## src/rtl/hack_exec_ctrl_if.sv

```systemverilog
// hack_exec_ctrl_if
// Bundles every non-clock, non-reset signal of the Hack execute controller:
//   instruction handshake : instr, instr_valid, instr_ready
//   memory bus            : in_m, mem_ack, out_m, write_m, address_m
//   ALU connection        : alu_x, alu_y, alu_ctl, alu_out, alu_zr, alu_ng
//   status                : pc, halted
// modport master : the execute controller
// modport slave  : everything around it (fetch unit, memory, ALU)
interface hack_exec_ctrl_if;
    logic [15:0] instr;
    logic        instr_valid;
    logic        instr_ready;
    logic [15:0] in_m;
    logic        mem_ack;
    logic [15:0] out_m;
    logic        write_m;
    logic [14:0] address_m;
    logic [14:0] pc;
    logic [15:0] alu_x;
    logic [15:0] alu_y;
    logic [5:0]  alu_ctl;
    logic [15:0] alu_out;
    logic        alu_zr;
    logic        alu_ng;
    logic        halted;

    modport master (
        input  instr, instr_valid, in_m, mem_ack, alu_out, alu_zr, alu_ng,
        output instr_ready, out_m, write_m, address_m, pc,
               alu_x, alu_y, alu_ctl, halted
    );

    modport slave (
        output instr, instr_valid, in_m, mem_ack, alu_out, alu_zr, alu_ng,
        input  instr_ready, out_m, write_m, address_m, pc,
               alu_x, alu_y, alu_ctl, halted
    );
endinterface

```

## src/rtl/hack_exec_ctrl.sv

```systemverilog
// hack_exec_ctrl
// Multi-cycle execute controller for the 16-bit Hack CPU. Holds A, D, PC and
// the instruction register, drives an external ALU and commits its result.
// Sequence: FETCH (accept instr) -> EXEC (ALU evaluates, commit at edge)
//           -> optional WRITE (hold memory write until mem_ack) -> FETCH.
// Ports:
//   clk   : rising-edge clock
//   reset : asynchronous, active-high
//   bus   : hack_exec_ctrl_if.master (handshake, memory bus, ALU, pc, halted)
// Optional feature macro: HACK_HALT_DETECT_EN
//   When defined, a "@here; 0;JMP" style self-loop (A-instruction pointing at
//   itself followed by an unconditional jump) parks the controller in HALT
//   until reset. When undefined, halted is tied low and HALT does not exist.
module hack_exec_ctrl (
    input  logic             clk,
    input  logic             reset,
    hack_exec_ctrl_if.master bus
);

`ifdef HACK_HALT_DETECT_EN
    typedef enum logic [1:0] {
        ST_FETCH = 2'd0,
        ST_EXEC  = 2'd1,
        ST_WRITE = 2'd2,
        ST_HALT  = 2'd3
    } state_t;
`else
    typedef enum logic [1:0] {
        ST_FETCH = 2'd0,
        ST_EXEC  = 2'd1,
        ST_WRITE = 2'd2
    } state_t;
`endif

    state_t      state_r, state_nx;
    logic [15:0] a_r, a_nx;
    logic [15:0] d_r, d_nx;
    logic [14:0] pc_r, pc_nx;
    logic [15:0] ir_r, ir_nx;
    logic [15:0] out_m_r, out_m_nx;
    logic        write_m_r, write_m_nx;
    logic        prev_a_r, prev_a_nx;
    // A as it was before the EXEC commit; the write target even when d1 reloads A
    logic [14:0] wr_addr_r, wr_addr_nx;
    logic        jump_taken;
`ifdef HACK_HALT_DETECT_EN
    // Halt detected on an M-writing instruction; taken once WRITE finishes
    logic        halt_pend_r, halt_pend_nx;
    logic        halt_hit;
`endif

    // Jump decision from the ALU flags of the instruction in IR
    assign jump_taken = (ir_r[2] & bus.alu_ng) |
                        (ir_r[1] & bus.alu_zr) |
                        (ir_r[0] & ~bus.alu_ng & ~bus.alu_zr);

`ifdef HACK_HALT_DETECT_EN
    // Self-loop: previous instruction loaded A with the address of itself
    assign halt_hit = ir_r[15] & (ir_r[2:0] == 3'b111) & prev_a_r &
                      (a_r[14:0] == (pc_r - 15'd1));
    assign bus.halted = (state_r == ST_HALT);
`else
    assign bus.halted = 1'b0;
`endif

    assign bus.instr_ready = (state_r == ST_FETCH);
    assign bus.pc          = pc_r;
    assign bus.out_m       = out_m_r;
    assign bus.write_m     = write_m_r;
    assign bus.address_m   = (state_r == ST_WRITE) ? wr_addr_r : a_r[14:0];
    assign bus.alu_x       = d_r;
    assign bus.alu_y       = ir_r[12] ? bus.in_m : a_r;
    assign bus.alu_ctl     = ir_r[11:6];

    // State register and architectural registers
    always_ff @(posedge clk or posedge reset) begin
        if (reset) begin
            state_r     <= ST_FETCH;
            a_r         <= 16'h0000;
            d_r         <= 16'h0000;
            pc_r        <= 15'h0000;
            ir_r        <= 16'h0000;
            out_m_r     <= 16'h0000;
            write_m_r   <= 1'b0;
            prev_a_r    <= 1'b0;
            wr_addr_r   <= 15'h0000;
`ifdef HACK_HALT_DETECT_EN
            halt_pend_r <= 1'b0;
`endif
        end else begin
            state_r     <= state_nx;
            a_r         <= a_nx;
            d_r         <= d_nx;
            pc_r        <= pc_nx;
            ir_r        <= ir_nx;
            out_m_r     <= out_m_nx;
            write_m_r   <= write_m_nx;
            prev_a_r    <= prev_a_nx;
            wr_addr_r   <= wr_addr_nx;
`ifdef HACK_HALT_DETECT_EN
            halt_pend_r <= halt_pend_nx;
`endif
        end
    end

    // Next-state and commit logic
    always_comb begin
        state_nx     = state_r;
        a_nx         = a_r;
        d_nx         = d_r;
        pc_nx        = pc_r;
        ir_nx        = ir_r;
        out_m_nx     = out_m_r;
        write_m_nx   = write_m_r;
        prev_a_nx    = prev_a_r;
        wr_addr_nx   = wr_addr_r;
`ifdef HACK_HALT_DETECT_EN
        halt_pend_nx = halt_pend_r;
`endif
        case (state_r)
            ST_FETCH: begin
                if (bus.instr_valid) begin
                    ir_nx    = bus.instr;
                    state_nx = ST_EXEC;
                end else begin
                    state_nx = ST_FETCH;
                end
            end
            ST_EXEC: begin
                if (!ir_r[15]) begin
                    a_nx      = {1'b0, ir_r[14:0]};
                    pc_nx     = pc_r + 15'd1;
                    prev_a_nx = 1'b1;
                    state_nx  = ST_FETCH;
                end else begin
                    if (ir_r[5]) begin
                        a_nx = bus.alu_out;
                    end else begin
                        a_nx = a_r;
                    end
                    if (ir_r[4]) begin
                        d_nx = bus.alu_out;
                    end else begin
                        d_nx = d_r;
                    end
                    // Target is the pre-commit A, never the freshly loaded one
                    pc_nx     = jump_taken ? a_r[14:0] : (pc_r + 15'd1);
                    prev_a_nx = 1'b0;
                    if (ir_r[3]) begin
                        out_m_nx     = bus.alu_out;
                        write_m_nx   = 1'b1;
                        wr_addr_nx   = a_r[14:0];
`ifdef HACK_HALT_DETECT_EN
                        halt_pend_nx = halt_hit;
`endif
                        state_nx     = ST_WRITE;
                    end else begin
`ifdef HACK_HALT_DETECT_EN
                        state_nx = halt_hit ? ST_HALT : ST_FETCH;
`else
                        state_nx = ST_FETCH;
`endif
                    end
                end
            end
            ST_WRITE: begin
                if (bus.mem_ack) begin
                    write_m_nx   = 1'b0;
`ifdef HACK_HALT_DETECT_EN
                    halt_pend_nx = 1'b0;
                    state_nx     = halt_pend_r ? ST_HALT : ST_FETCH;
`else
                    state_nx     = ST_FETCH;
`endif
                end else begin
                    state_nx = ST_WRITE;
                end
            end
`ifdef HACK_HALT_DETECT_EN
            ST_HALT: begin
                state_nx = ST_HALT;
            end
`endif
            default: begin
                state_nx = ST_FETCH;
            end
        endcase
    end

endmodule

```

## src/flat_wrapper.sv

```systemverilog
// flat-port wrapper written by rule: the top's interface ports become plain ports
module hack_exec_ctrl_flat 
  (clk, reset, bus_instr, bus_instr_valid, bus_in_m, bus_mem_ack, bus_alu_out, bus_alu_zr, bus_alu_ng, bus_instr_ready, bus_out_m, bus_write_m, bus_address_m, bus_pc, bus_alu_x, bus_alu_y, bus_alu_ctl, bus_halted);
  hack_exec_ctrl_if bus_i ();
  input  logic clk;
  input  logic reset;
  input wire logic [$bits(bus_i.instr)-1:0] bus_instr;
  input wire logic [$bits(bus_i.instr_valid)-1:0] bus_instr_valid;
  input wire logic [$bits(bus_i.in_m)-1:0] bus_in_m;
  input wire logic [$bits(bus_i.mem_ack)-1:0] bus_mem_ack;
  input wire logic [$bits(bus_i.alu_out)-1:0] bus_alu_out;
  input wire logic [$bits(bus_i.alu_zr)-1:0] bus_alu_zr;
  input wire logic [$bits(bus_i.alu_ng)-1:0] bus_alu_ng;
  output wire logic [$bits(bus_i.instr_ready)-1:0] bus_instr_ready;
  output wire logic [$bits(bus_i.out_m)-1:0] bus_out_m;
  output wire logic [$bits(bus_i.write_m)-1:0] bus_write_m;
  output wire logic [$bits(bus_i.address_m)-1:0] bus_address_m;
  output wire logic [$bits(bus_i.pc)-1:0] bus_pc;
  output wire logic [$bits(bus_i.alu_x)-1:0] bus_alu_x;
  output wire logic [$bits(bus_i.alu_y)-1:0] bus_alu_y;
  output wire logic [$bits(bus_i.alu_ctl)-1:0] bus_alu_ctl;
  output wire logic [$bits(bus_i.halted)-1:0] bus_halted;
  assign bus_i.instr = bus_instr;
  assign bus_i.instr_valid = bus_instr_valid;
  assign bus_i.in_m = bus_in_m;
  assign bus_i.mem_ack = bus_mem_ack;
  assign bus_i.alu_out = bus_alu_out;
  assign bus_i.alu_zr = bus_alu_zr;
  assign bus_i.alu_ng = bus_alu_ng;
  assign bus_instr_ready = bus_i.instr_ready;
  assign bus_out_m = bus_i.out_m;
  assign bus_write_m = bus_i.write_m;
  assign bus_address_m = bus_i.address_m;
  assign bus_pc = bus_i.pc;
  assign bus_alu_x = bus_i.alu_x;
  assign bus_alu_y = bus_i.alu_y;
  assign bus_alu_ctl = bus_i.alu_ctl;
  assign bus_halted = bus_i.halted;
  hack_exec_ctrl u_core (.clk(clk), .reset(reset), .bus(bus_i));
endmodule
```

## config.mk

```make
export PLATFORM = asap7
export DESIGN_NAME = hack_exec_ctrl_flat
export DESIGN_NICKNAME = d
export VERILOG_FILES = /design/src/rtl/hack_exec_ctrl_if.sv /design/src/rtl/hack_exec_ctrl.sv /design/src/flat_wrapper.sv
export SDC_FILE = /design/constraint.sdc
export NUM_CORES = 1
export LEC_CHECK = 0
export ABC_AREA = 1
export BUFFER_PORTS_ARGS = -buffer_cell BUFx2_ASAP7_75t_R
export CORE_AREA = 1.5 1.5 14.2 14.4
export CORNER = TC
export CTS_BUF_LIST = BUFx4_ASAP7_75t_R
export CTS_CLUSTER_DIAMETER = 30
export DETAILED_ROUTE_END_ITERATION = 7
export DIE_AREA = 0 0 15.7 15.9
export GPL_TIMING_DRIVEN = 0
export PLACE_DENSITY = 0.77
export SLEW_MARGIN = 20
export SYNTH_ARGS = -nofsm -noshare
export SYNTH_HDL_FRONTEND = slang
export SYNTH_SLANG_ARGS = --single-unit
```

## constraint.sdc

```tcl
# times in ps, capacitances in fF
create_clock -name clk -period 270 [get_ports clk]
set_clock_uncertainty 20 [all_clocks]
set_input_delay 27 -clock clk [delete_from_list [all_inputs] [get_ports clk]]
set_output_delay 27 -clock clk [all_outputs]
set_load 2 [all_outputs]
```

==> impl_metrics.tcl, run 1 <==
set metrics [dict create \
    wirelength_um 2220 \
    cp-startpoint "u_core.state_r[0]" \
    wl_m4_um 274 \
    crit_arrival_ps 276 \
    core-area_um2 160.4 \
    fp.dieH_um 15.90 \
    synthFlopType "DFFASRHQNx1" \
    hold_path.class "input pin to flip-flop" \
    ys_seq_area_share_pct 46.98 \
    dp_cells 909 \
    p_sw_share_pct 40.58 \
    path_clk_slew_ps 32 \
    ir_worst_vdd_mv 5.558 \
    die_x_um 15.70 \
    hpwl_um 1517 \
    instances_no_fill 1071 \
    portBuffers 139 \
    grt-ovfl-total 0 \
    synthCells 578 \
    wl_m3_um 1174 \
    yosys_register_bits 97 \
    drtIter0Drc 132 \
    r2r_slack_ps -14 \
    min_period_ps 323.0 \
    netlist_area_um2 78.27 \
    finalHoldViolations 0 \
    grt_max_degree 50 \
    diodes 0 \
    p_int_mw 1.426 \
    cts_max_level 3 \
    maxCapViolCount 0 \
    synth.largest_area_cell "DFFASRHQNx1" \
    drt.antenna.violating_nets 0 \
    finalInstanceArea_um2 116.1 \
    cts_tree "built" \
    worstSetupEndpointType "output pin" \
    drive_gt1_share_pct 43.81 \
    wl_per_cell_um 2.073 \
    grt_pass1_wl_um 3285 \
    fmax_mhz 3096 \
    yosys-top-cells-area "DFFASRHQNx1 47%, NOR2x1 12%, AO21x1 10%, NAND2x1 5.0%, INVx1 4.8%" \
    track_usage_pct 10.38 \
    fin_util_pct 72.39 \
    ioPinCount 141 \
    rsz0062_at_grt "true" \
    outcome "finished with violations" \
    p_per_area_mw_per_mm2 20680 \
    synth.top_cell.area_share_pct 46.98 \
    ys_top_cells_by_count "103 x NOR2x1, 97 x DFFASRHQNx1, 91 x AO21x1" \
    crit_required_ps 223 \
    relSlewSlack_pct 78.47 \
    power_leakage_nw 90.33 \
    drc 0 \
    place_congestion 0.5952 \
    post-route-period-util_pct 119.6 \
    avgSynthCellArea_um2 0.1354 \
    cts_sinks 97 \
    yosys_warnings 1 \
    synth_cell_types 31 \
    multiInputGateArea_um2 36.57 \
    setup-violations-final 83 \
    seq_area_um2 36.77 \
    worst_slack_ps -53.01 \
    grt_pass1_vias 6440 \
    clkPwrFrac_pct 9.6 \
    placed_area_um2 96.26 \
    dieArea_um2 249.6 \
    insertion_delay_ps 69 \
    nets 1026 \
    yosysMostFrequentCell "NOR2x1" \
    worst_setup_path_start_kind "flip-flop" \
    power_frac_seq_pct 34.8 \
    switching_power_uw 973.7 \
    hold_ws_ps 3.358 \
    async_flop_share_pct 100.0 \
    crit_path_max_fanout 6 \
    drv_slew 0 \
    rows 47 \
    p_comb_share_pct 55.6 \
    drt-m2-wl_um 673 \
    area_growth_pct 48.31 \
    r2r-start "u_core.state_r[0]" \
    fillers 710 \
    cts_buffer_depth 2 \
    worst_slew_pin_slew_ps 68.90 \
    drtPass1Iterations 4 \
    start_util_pct 48.81 \
    violations "negative setup slack" \
    via_per_inst 6.347 \
    dr_total_vias 6798 \
    cts-root-buf "BUFx4" \
    min_from "bus_instr[12]" \
    cts_buffers 9 \
    worstSetupPathType "flip-flop to output pin" \
]
==> state kept, by name (all words and copies together) (netlist names) <==
signal and cells:
u_core.bus.write_m 1, u_core.bus.out_m 16, u_core.state_r 2, u_core.wr_addr_r 15, u_core.bus.pc 15, u_core.bus.alu_x 16, u_core.ir_r 16, u_core.a_r 16
==> cell usage in the layout (no fill, tap or decap), types with 2 or more instances in the layout <==
cell         instances
NAND2x2             19
AO21x2               6
BUFx24               2
TIEHIx1             97
AOI211x1            14
AO21x1              91
DFFASRHQNx1         97
AND3x1               3
BUFx4f               5
BUFx12f             10
BUFx4               10
INVx2                4
NAND2x1             27
NOR2x2               8
NOR2x1              95
AND2x2              13
INVx1               83
AND2x4              13
INVx4                6
OAI21x1             16
BUFx3               43
NOR3x1               2
AOI22x1              4
AOI21x1             15
BUFx6f              38
XOR2x2               2
BUFx2              226
OA21x2              19
==> critical path, stage by stage (launching register included) <==
cell	delay, ps
DFFASRHQNx1	70
INVx2	18
NOR2x2	16
INVx4	18
BUFx6f	25
NOR2x2	10
AO21x1	26
BUFx3	21
==> metrics by stage <==
| step | total power [mW] | setup TNS (ps) | setup slack (ps) |
|---|---|---|---|
| after floorplan | 1.598 | 0 | 3.616 |
| after global placement | 1.905 | -719.4 | -24.39 |
| after detailed placement | 1.923 | -869.6 | -28.67 |
| final | 2.400 | -1529 | -53.01 |
| after CTS | 2.341 | -1052 | -48.62 |
| after global routing | 2.474 | -2136 | -61.86 |
==> final timing paths <==
check / cells past startpoint / to
worst min register to register: 1 / u_core.bus.write_m
max in group asynchronous: 6 / u_core.bus.pc[4]
worst min-delay path: 5 / u_core.ir_r[12]
worst max-delay path: 7 / bus_address_m[12]
worst max register to register: 8 / u_core.bus.out_m[0]
min in group asynchronous: 6 / u_core.wr_addr_r[4]
==> layout make-up <==
class                           instances  area share, %
Clock buffer                           10         0.8793
Timing Repair Buffer                  287          21.50
Buffer                                 37          4.221
Inverter                               89          3.530
Tap cell                               94          2.362
Clock inverter                          6         0.6281
Sequential cell                        97          31.68
Tie cell                               98          3.693
Multi-Input combinational cell        353          31.50
==> power groups by stage <==
| stage | clock [mW] | sequential [mW] | combinational, mW |
|---|---|---|---|
| finish | 0.230 | 0.836 | 1.33 |
| global route | 0.241 | 0.846 | 1.39 |
| CTS | 0.229 | 0.830 | 1.28 |
| detailed placement | 0 | 0.831 | 1.09 |
| global placement | 0 | 0.827 | 1.08 |
| floorplan | 0 | 0.809 | 0.789 |
==> per-layer routing <==
metal / up-vias / share of wire (%) / track usage, %
M2: 3618 / 30 / 21.43
M1: 2497 / - / -
M7: - / 0 / 0
M5: 0 / 4.4 / 2.914
M3: 571 / 53 / 23.19
M6: 0 / 0 / 0
M4: 112 / 12 / 2.572
==> kinds of logic (layout without fill, tap and decap cells) <==
kind of cell,Yosys count,count (layout),synth area share (%)
and+or+nand+nor,183,183,20.98
AOI/OAI and AO/OA,168,168,22.43
buffers and inverters,126,429,9.091
DFF,97,97,46.98
other,2,98,0.1118
xor gates and xnor gates,2,2,0.4098
==> repair_timing <==
item                                    CTS  global route
cloned                                    6             8
setup buffers                            20            10
gates resized for setup                 134            47
hold endpoints to repair                163             0
pin swaps                                 7             9
hold buffers                            104             0
endpoints found under the setup margin   98           113
Note: power is estimated with default switching activity, not from simulation.
==> inputs of run 2 (changes only) <==
- CORE_AREA: 1.5 1.5 14.2 14.4 -> 1.2 1.2 13.9 14.1
- DIE_AREA: 0 0 15.7 15.9 -> 0 0 15.1 15.3
==> run 2 against run 1 <==
The flow still finishes with violations (negative setup slack). Cell area grew 0.50%. Critical path depth stayed put. Via count up 0.75%. Clock-buffer cell count is the same. Setup slack better by 4.3 ps. Clock power decreased by 3%. Maximum frequency increased by 1.3%. Sequential power grew 1%. Global-route usage increased by 0.99 points. Critical endpoint is now bus_address_m[2]. Highest routed layer unchanged.
==> impl_metrics.tcl, run 2 (same netlist as run 1, synthesis figures left out) <==
set metrics [dict create \
    worst_slack_ps -48.72 \
    fillers 706 \
    cts_max_level 3 \
    area_growth_pct 49.05 \
    nets 1027 \
    fp.dieH_um 15.30 \
    crit_path_max_fanout 6 \
    final_cell_mix "224 x BUFx2, 97 x DFFASRHQNx1, 97 x TIEHIx1" \
    fmax_mhz 3138 \
    fin_util_pct 72.75 \
    hold_path.class "input pin to flip-flop" \
    diodes 0 \
    dp_cells 909 \
    pre_cts_ws_ps -28.44 \
    wl_per_cell_um 2.104 \
    worst_setup_path_start_kind "flip-flop" \
    core-area_um2 160.4 \
    crit_required_ps 223 \
    ir_worst_vdd_mv 5.191 \
    cts_buffers 9 \
    portBuffers 139 \
    grt-ovfl-total 0 \
    drc 0 \
    grt_max_degree 46 \
    power_leakage_nw 91.97 \
    setup-violations-final 92 \
    worstSetupEndpointType "output pin" \
    maxCapViolCount 0 \
    p_per_area_mw_per_mm2 20640 \
    rsz0062_at_grt "true" \
    layout_commonest_cell "BUFx2" \
    via_per_inst 6.389 \
    drv_slew 0 \
    rows 47 \
    dieArea_um2 231.0 \
    path_clk_slew_ps 29 \
    cts-root-buf "BUFx4" \
    ioPinCount 141 \
    worstSetupPathType "flip-flop to output pin" \
    track_usage_pct 11.37 \
    insertion_delay_ps 67 \
    crit_arrival_ps 272 \
    outcome "finished with violations" \
    dr_total_vias 6849 \
    finalHoldViolations 0 \
    post-route-period-util_pct 118.0 \
    die_x_um 15.10 \
    wirelength_um 2256 \
    violations "negative setup slack" \
    drt.antenna.violating_nets 0 \
    start_util_pct 48.81 \
    worst_slew_pin_slew_ps 105.6 \
    grt_pass1_wl_um 3291 \
    min_period_ps 318.7 \
    place_congestion 0.6030 \
    drive_gt1_share_pct 44.99 \
    cts_sinks 97 \
    grt_pass1_vias 6414 \
    instances_no_fill 1072 \
    drtIter0Drc 196 \
    relSlewSlack_pct 66.99 \
    drtPass1Iterations 4 \
    cts_buffer_depth 2 \
    hpwl_um 1498 \
    cts_tree "built" \
]
[run 2: changes by cell type in the layout (fill, tap and decap cells not counted), moves of 3 or more]
cell,change
NOR2x1,-21
NOR2x2,+21
AND2x2,+11
AND2x4,-11
NAND2x1,+11
NAND2x2,-11
BUFx12f,+4
BUFx3,-4
INVx4,-3
[run 2: timing repair]
| action | CTS | global route |
|---|---|---|
| endpoints found under the setup margin | 99 | 101 |
| hold buffers | 105 | 0 |
| endpoints found under the hold margin | 163 | 0 |
| cloned | 9 | 5 |
| setup buffers | 20 | 12 |
| pin swaps | 13 | 16 |
| resized for setup | 126 | 73 |
[run 2: report_power, final]
part	internal, mW	switching (mW)
Clock	0.0754	0.146
Sequential	0.662	0.185
Combinational	0.695	0.644
Total	1.43	0.975
[run 2: critical path, stage by stage (launching register included)]
cell	delay, ps
DFFASRHQNx1	69
INVx2	18
NOR2x2	16
INVx4	18
BUFx6f	23
NOR2x1	11
AO21x1	26
BUFx3	21
[run 2: path summary, 6_finish.rpt]
kind	startpoint	end	slack (ps)	depth (start not counted)
setup / recovery	u_core.state_r[0]	bus_address_m[2]	-49	7
hold reg to reg	u_core.bus.write_m	u_core.bus.write_m	38	1
max in group asynchronous	reset	u_core.bus.pc[6]	164	6
setup reg to reg	u_core.state_r[0]	u_core.bus.alu_x[10]	-32	10
hold / removal	bus_instr_valid	u_core.state_r[0]	4	4
min in group asynchronous	reset	u_core.state_r[0]	8	6
[run 2: cell type report]
class / instances / area [um^2] / share of cell area, %
Clock buffer: 10 / 1.021 / 0.8749
Tie cell: 98 / 4.287 / 3.675
Clock inverter: 6 / 0.4374 / 0.3750
Buffer: 36 / 5.016 / 4.299
Timing Repair Buffer: 289 / 25.69 / 22.02
Multi-Input combinational cell: 353 / 36.52 / 31.31
Tap cell: 94 / 2.741 / 2.350
Sequential cell: 97 / 36.77 / 31.52
Inverter: 89 / 4.170 / 3.575
[run 2: metrics by stage]
step	total power, mW	hold WS, ps	cell area (um^2)	TNS, ps
floorplan	1.598	3.311	82.48	0
global placement	1.901	23.31	95.35	-696.0
detailed placement	1.920	23.11	96.14	-908.9
CTS	2.298	4.709	111.9	-1099
global route	2.483	3.878	116.7	-2815
finish	2.407	3.641	116.7	-2183
[run 2: metal layers]
layer	track usage, %	vias up	wire length [um]	part of all wire (%)
M2	23.91	3669	671	30
M6	0	0	0	0
M3	25.34	563	1218	54
M7	0	-	0	0
M5	3.169	0	95	4.2
M4	2.607	118	271	12
M1	-	2499	-	-
==> inputs of run 3 (changes only) <==
- SKIP_LAST_GASP: not set -> 1
==> run 3 against run 2 <==
The run still ends with negative setup slack unresolved. Global-route usage about the same. Flip-flop and latch count unchanged. Clock power is essentially flat. Total power fell by 0.29%. Non-clock buffer count shrank 1. Via count up 0.98%. Die area unchanged. Core utilization decreased by 0.24 points. Sequential share of layout area rose by 0.10 points. Setup slack lost 0.58 ps. Critical path depth is the same. Highest routed layer is now M6.
==> impl_metrics.tcl, run 3 (same netlist as run 1, synthesis figures left out) <==
set metrics [dict create \
    final_cell_mix "225 x BUFx2, 97 x DFFASRHQNx1, 97 x TIEHIx1" \
    violations "negative setup slack" \
    drtIter0Drc 199 \
    core-area_um2 160.4 \
    crit_arrival_ps 272 \
    rows 47 \
    insertion_delay_ps 67 \
    cts_buffers 9 \
    fp.dieH_um 15.30 \
    cts_tree "built" \
    diodes 0 \
    rsz0062_at_grt "true" \
    outcome "finished with violations" \
    via_per_inst 6.458 \
    cts-root-buf "BUFx4" \
    relSlewSlack_pct 67.92 \
    cts_sinks 97 \
    grt_pass1_wl_um 3298 \
    layout_commonest_cell "BUFx2" \
    path_clk_slew_ps 29 \
    wirelength_um 2291 \
    fillers 715 \
    finalHoldViolations 0 \
    crit_path_max_fanout 6 \
    drt.antenna.violating_nets 0 \
    grt-ovfl-total 0 \
    start_util_pct 48.81 \
    maxCapViolCount 0 \
    worst_slack_ps -49.30 \
    drc 0 \
    cpPeakStageDelay_ps 69 \
    worst_slew_pin_slew_ps 102.7 \
    path_cells "INVx2, NOR2x2, INVx4, BUFx6f, NOR2x2, AO21x1, BUFx3" \
    post-route-period-util_pct 118.3 \
    wl_per_cell_um 2.139 \
    crit_required_ps 223 \
    area_growth_pct 48.57 \
    worst_setup_path_start_kind "flip-flop" \
    cts_buffer_depth 2 \
    die_x_um 15.10 \
    grt_max_degree 46 \
    track_usage_pct 11.39 \
    cp_num_buf_inv 4 \
    worstSetupPathType "flip-flop to output pin" \
    cp_top_family "buffers and inverters" \
    nets 1026 \
    drv_slew 0 \
    drive_gt1_share_pct 44.52 \
    drtPass1Iterations 4 \
    hpwl_um 1498 \
    tns_ps -2181 \
    grt_pass1_vias 6411 \
    min_period_ps 319.3 \
    power_leakage_nw 91.49 \
    setup-violations-final 93 \
    ir_worst_vdd_mv 5.023 \
    dieArea_um2 231.0 \
    place_congestion 0.6030 \
    p_per_area_mw_per_mm2 20640 \
    fmax_mhz 3132 \
    ioPinCount 141 \
    portBuffers 139 \
    worstSetupEndpointType "output pin" \
    dr_total_vias 6916 \
    crit_path_frequent_cell "NOR2x2" \
    fin_util_pct 72.51 \
    cpMaxStageDelayCell "DFFASRHQNx1" \
    cts_max_level 3 \
    hold_path.class "input pin to flip-flop" \
]
==> run 3: cell count changes in the layout (fill, tap and decap cells not counted), sizes merged <==
cell  change
BUF       -1
==> run 3: stage by stage <==
| stage | setup WS [ps] | total power, mW | std cells | instance area, um^2 | hold WS [ps] |
|---|---|---|---|---|---|
| finish | -49.30 | 2.400 | 1071 | 116.3 | 3.420 |
| global route | -59.53 | 2.475 | 1071 | 116.3 | 3.168 |
| CTS | -49.92 | 2.298 | 1058 | 111.9 | 4.709 |
| detailed placement | -28.44 | 1.920 | 909 | 96.14 | 23.11 |
| global placement | -25.38 | 1.901 | 907 | 95.35 | 23.31 |
| floorplan | 3.616 | 1.598 | 674 | 82.48 | 3.311 |
==> run 3: cell type report <==
type	count	area, um^2	share of cell area (%)
flip-flops and latches	97	36.77	31.62
multi-input cells	353	36.29	31.21
repair buffers	288	25.60	22.02
plain buffers	36	4.972	4.276
tie cells	98	4.287	3.687
inverters	89	4.155	3.574
well taps	94	2.741	2.357
clock buffers	10	1.021	0.8777
clock inverters	6	0.4374	0.3762
==> run 3: per-layer routing <==
layer,up-vias,track usage [%],wire length [um]
M1,2497,-,-
M2,3703,23.90,690
M3,589,25.46,1233
M4,125,2.624,262
M5,2,3.151,101
M6,0,0,2
M7,-,0,0
==> run 3: power by group <==
| group | total [mW] | internal [mW] | switching, mW |
|---|---|---|---|
| logic | 1.33 | 0.689 | 0.642 |
| clock network | 0.223 | 0.0754 | 0.147 |
| registers | 0.846 | 0.662 | 0.184 |
==> run 3: path summary, 6_finish.rpt <==
path                                        to  cells after the start  slack, ps          startpoint
max                          bus_address_m[12]                      7        -49   u_core.state_r[0]
min                          u_core.state_r[0]                      4          3     bus_instr_valid
max reg2reg                u_core.bus.alu_x[0]                     10        -30   u_core.state_r[0]
min in group asynchronous    u_core.state_r[0]                      6          8               reset
max in group asynchronous     u_core.bus.pc[6]                      6        165               reset
min reg2reg                 u_core.bus.write_m                      1         38  u_core.bus.write_m
==> run 3: worst min-delay path: stages <==
cell	delay [ps]
BUFx2	15
AND3x1	15
BUFx2	23
BUFx3	26
==> run 3: what timing repair did <==
item,CTS,global route
gates cloned,9,5
hold buffers,105,0
gates resized for setup,125,67
pin swaps,3,7
setup buffers,20,11
setup endpoints to repair,99,101
endpoints found under the hold margin,163,0
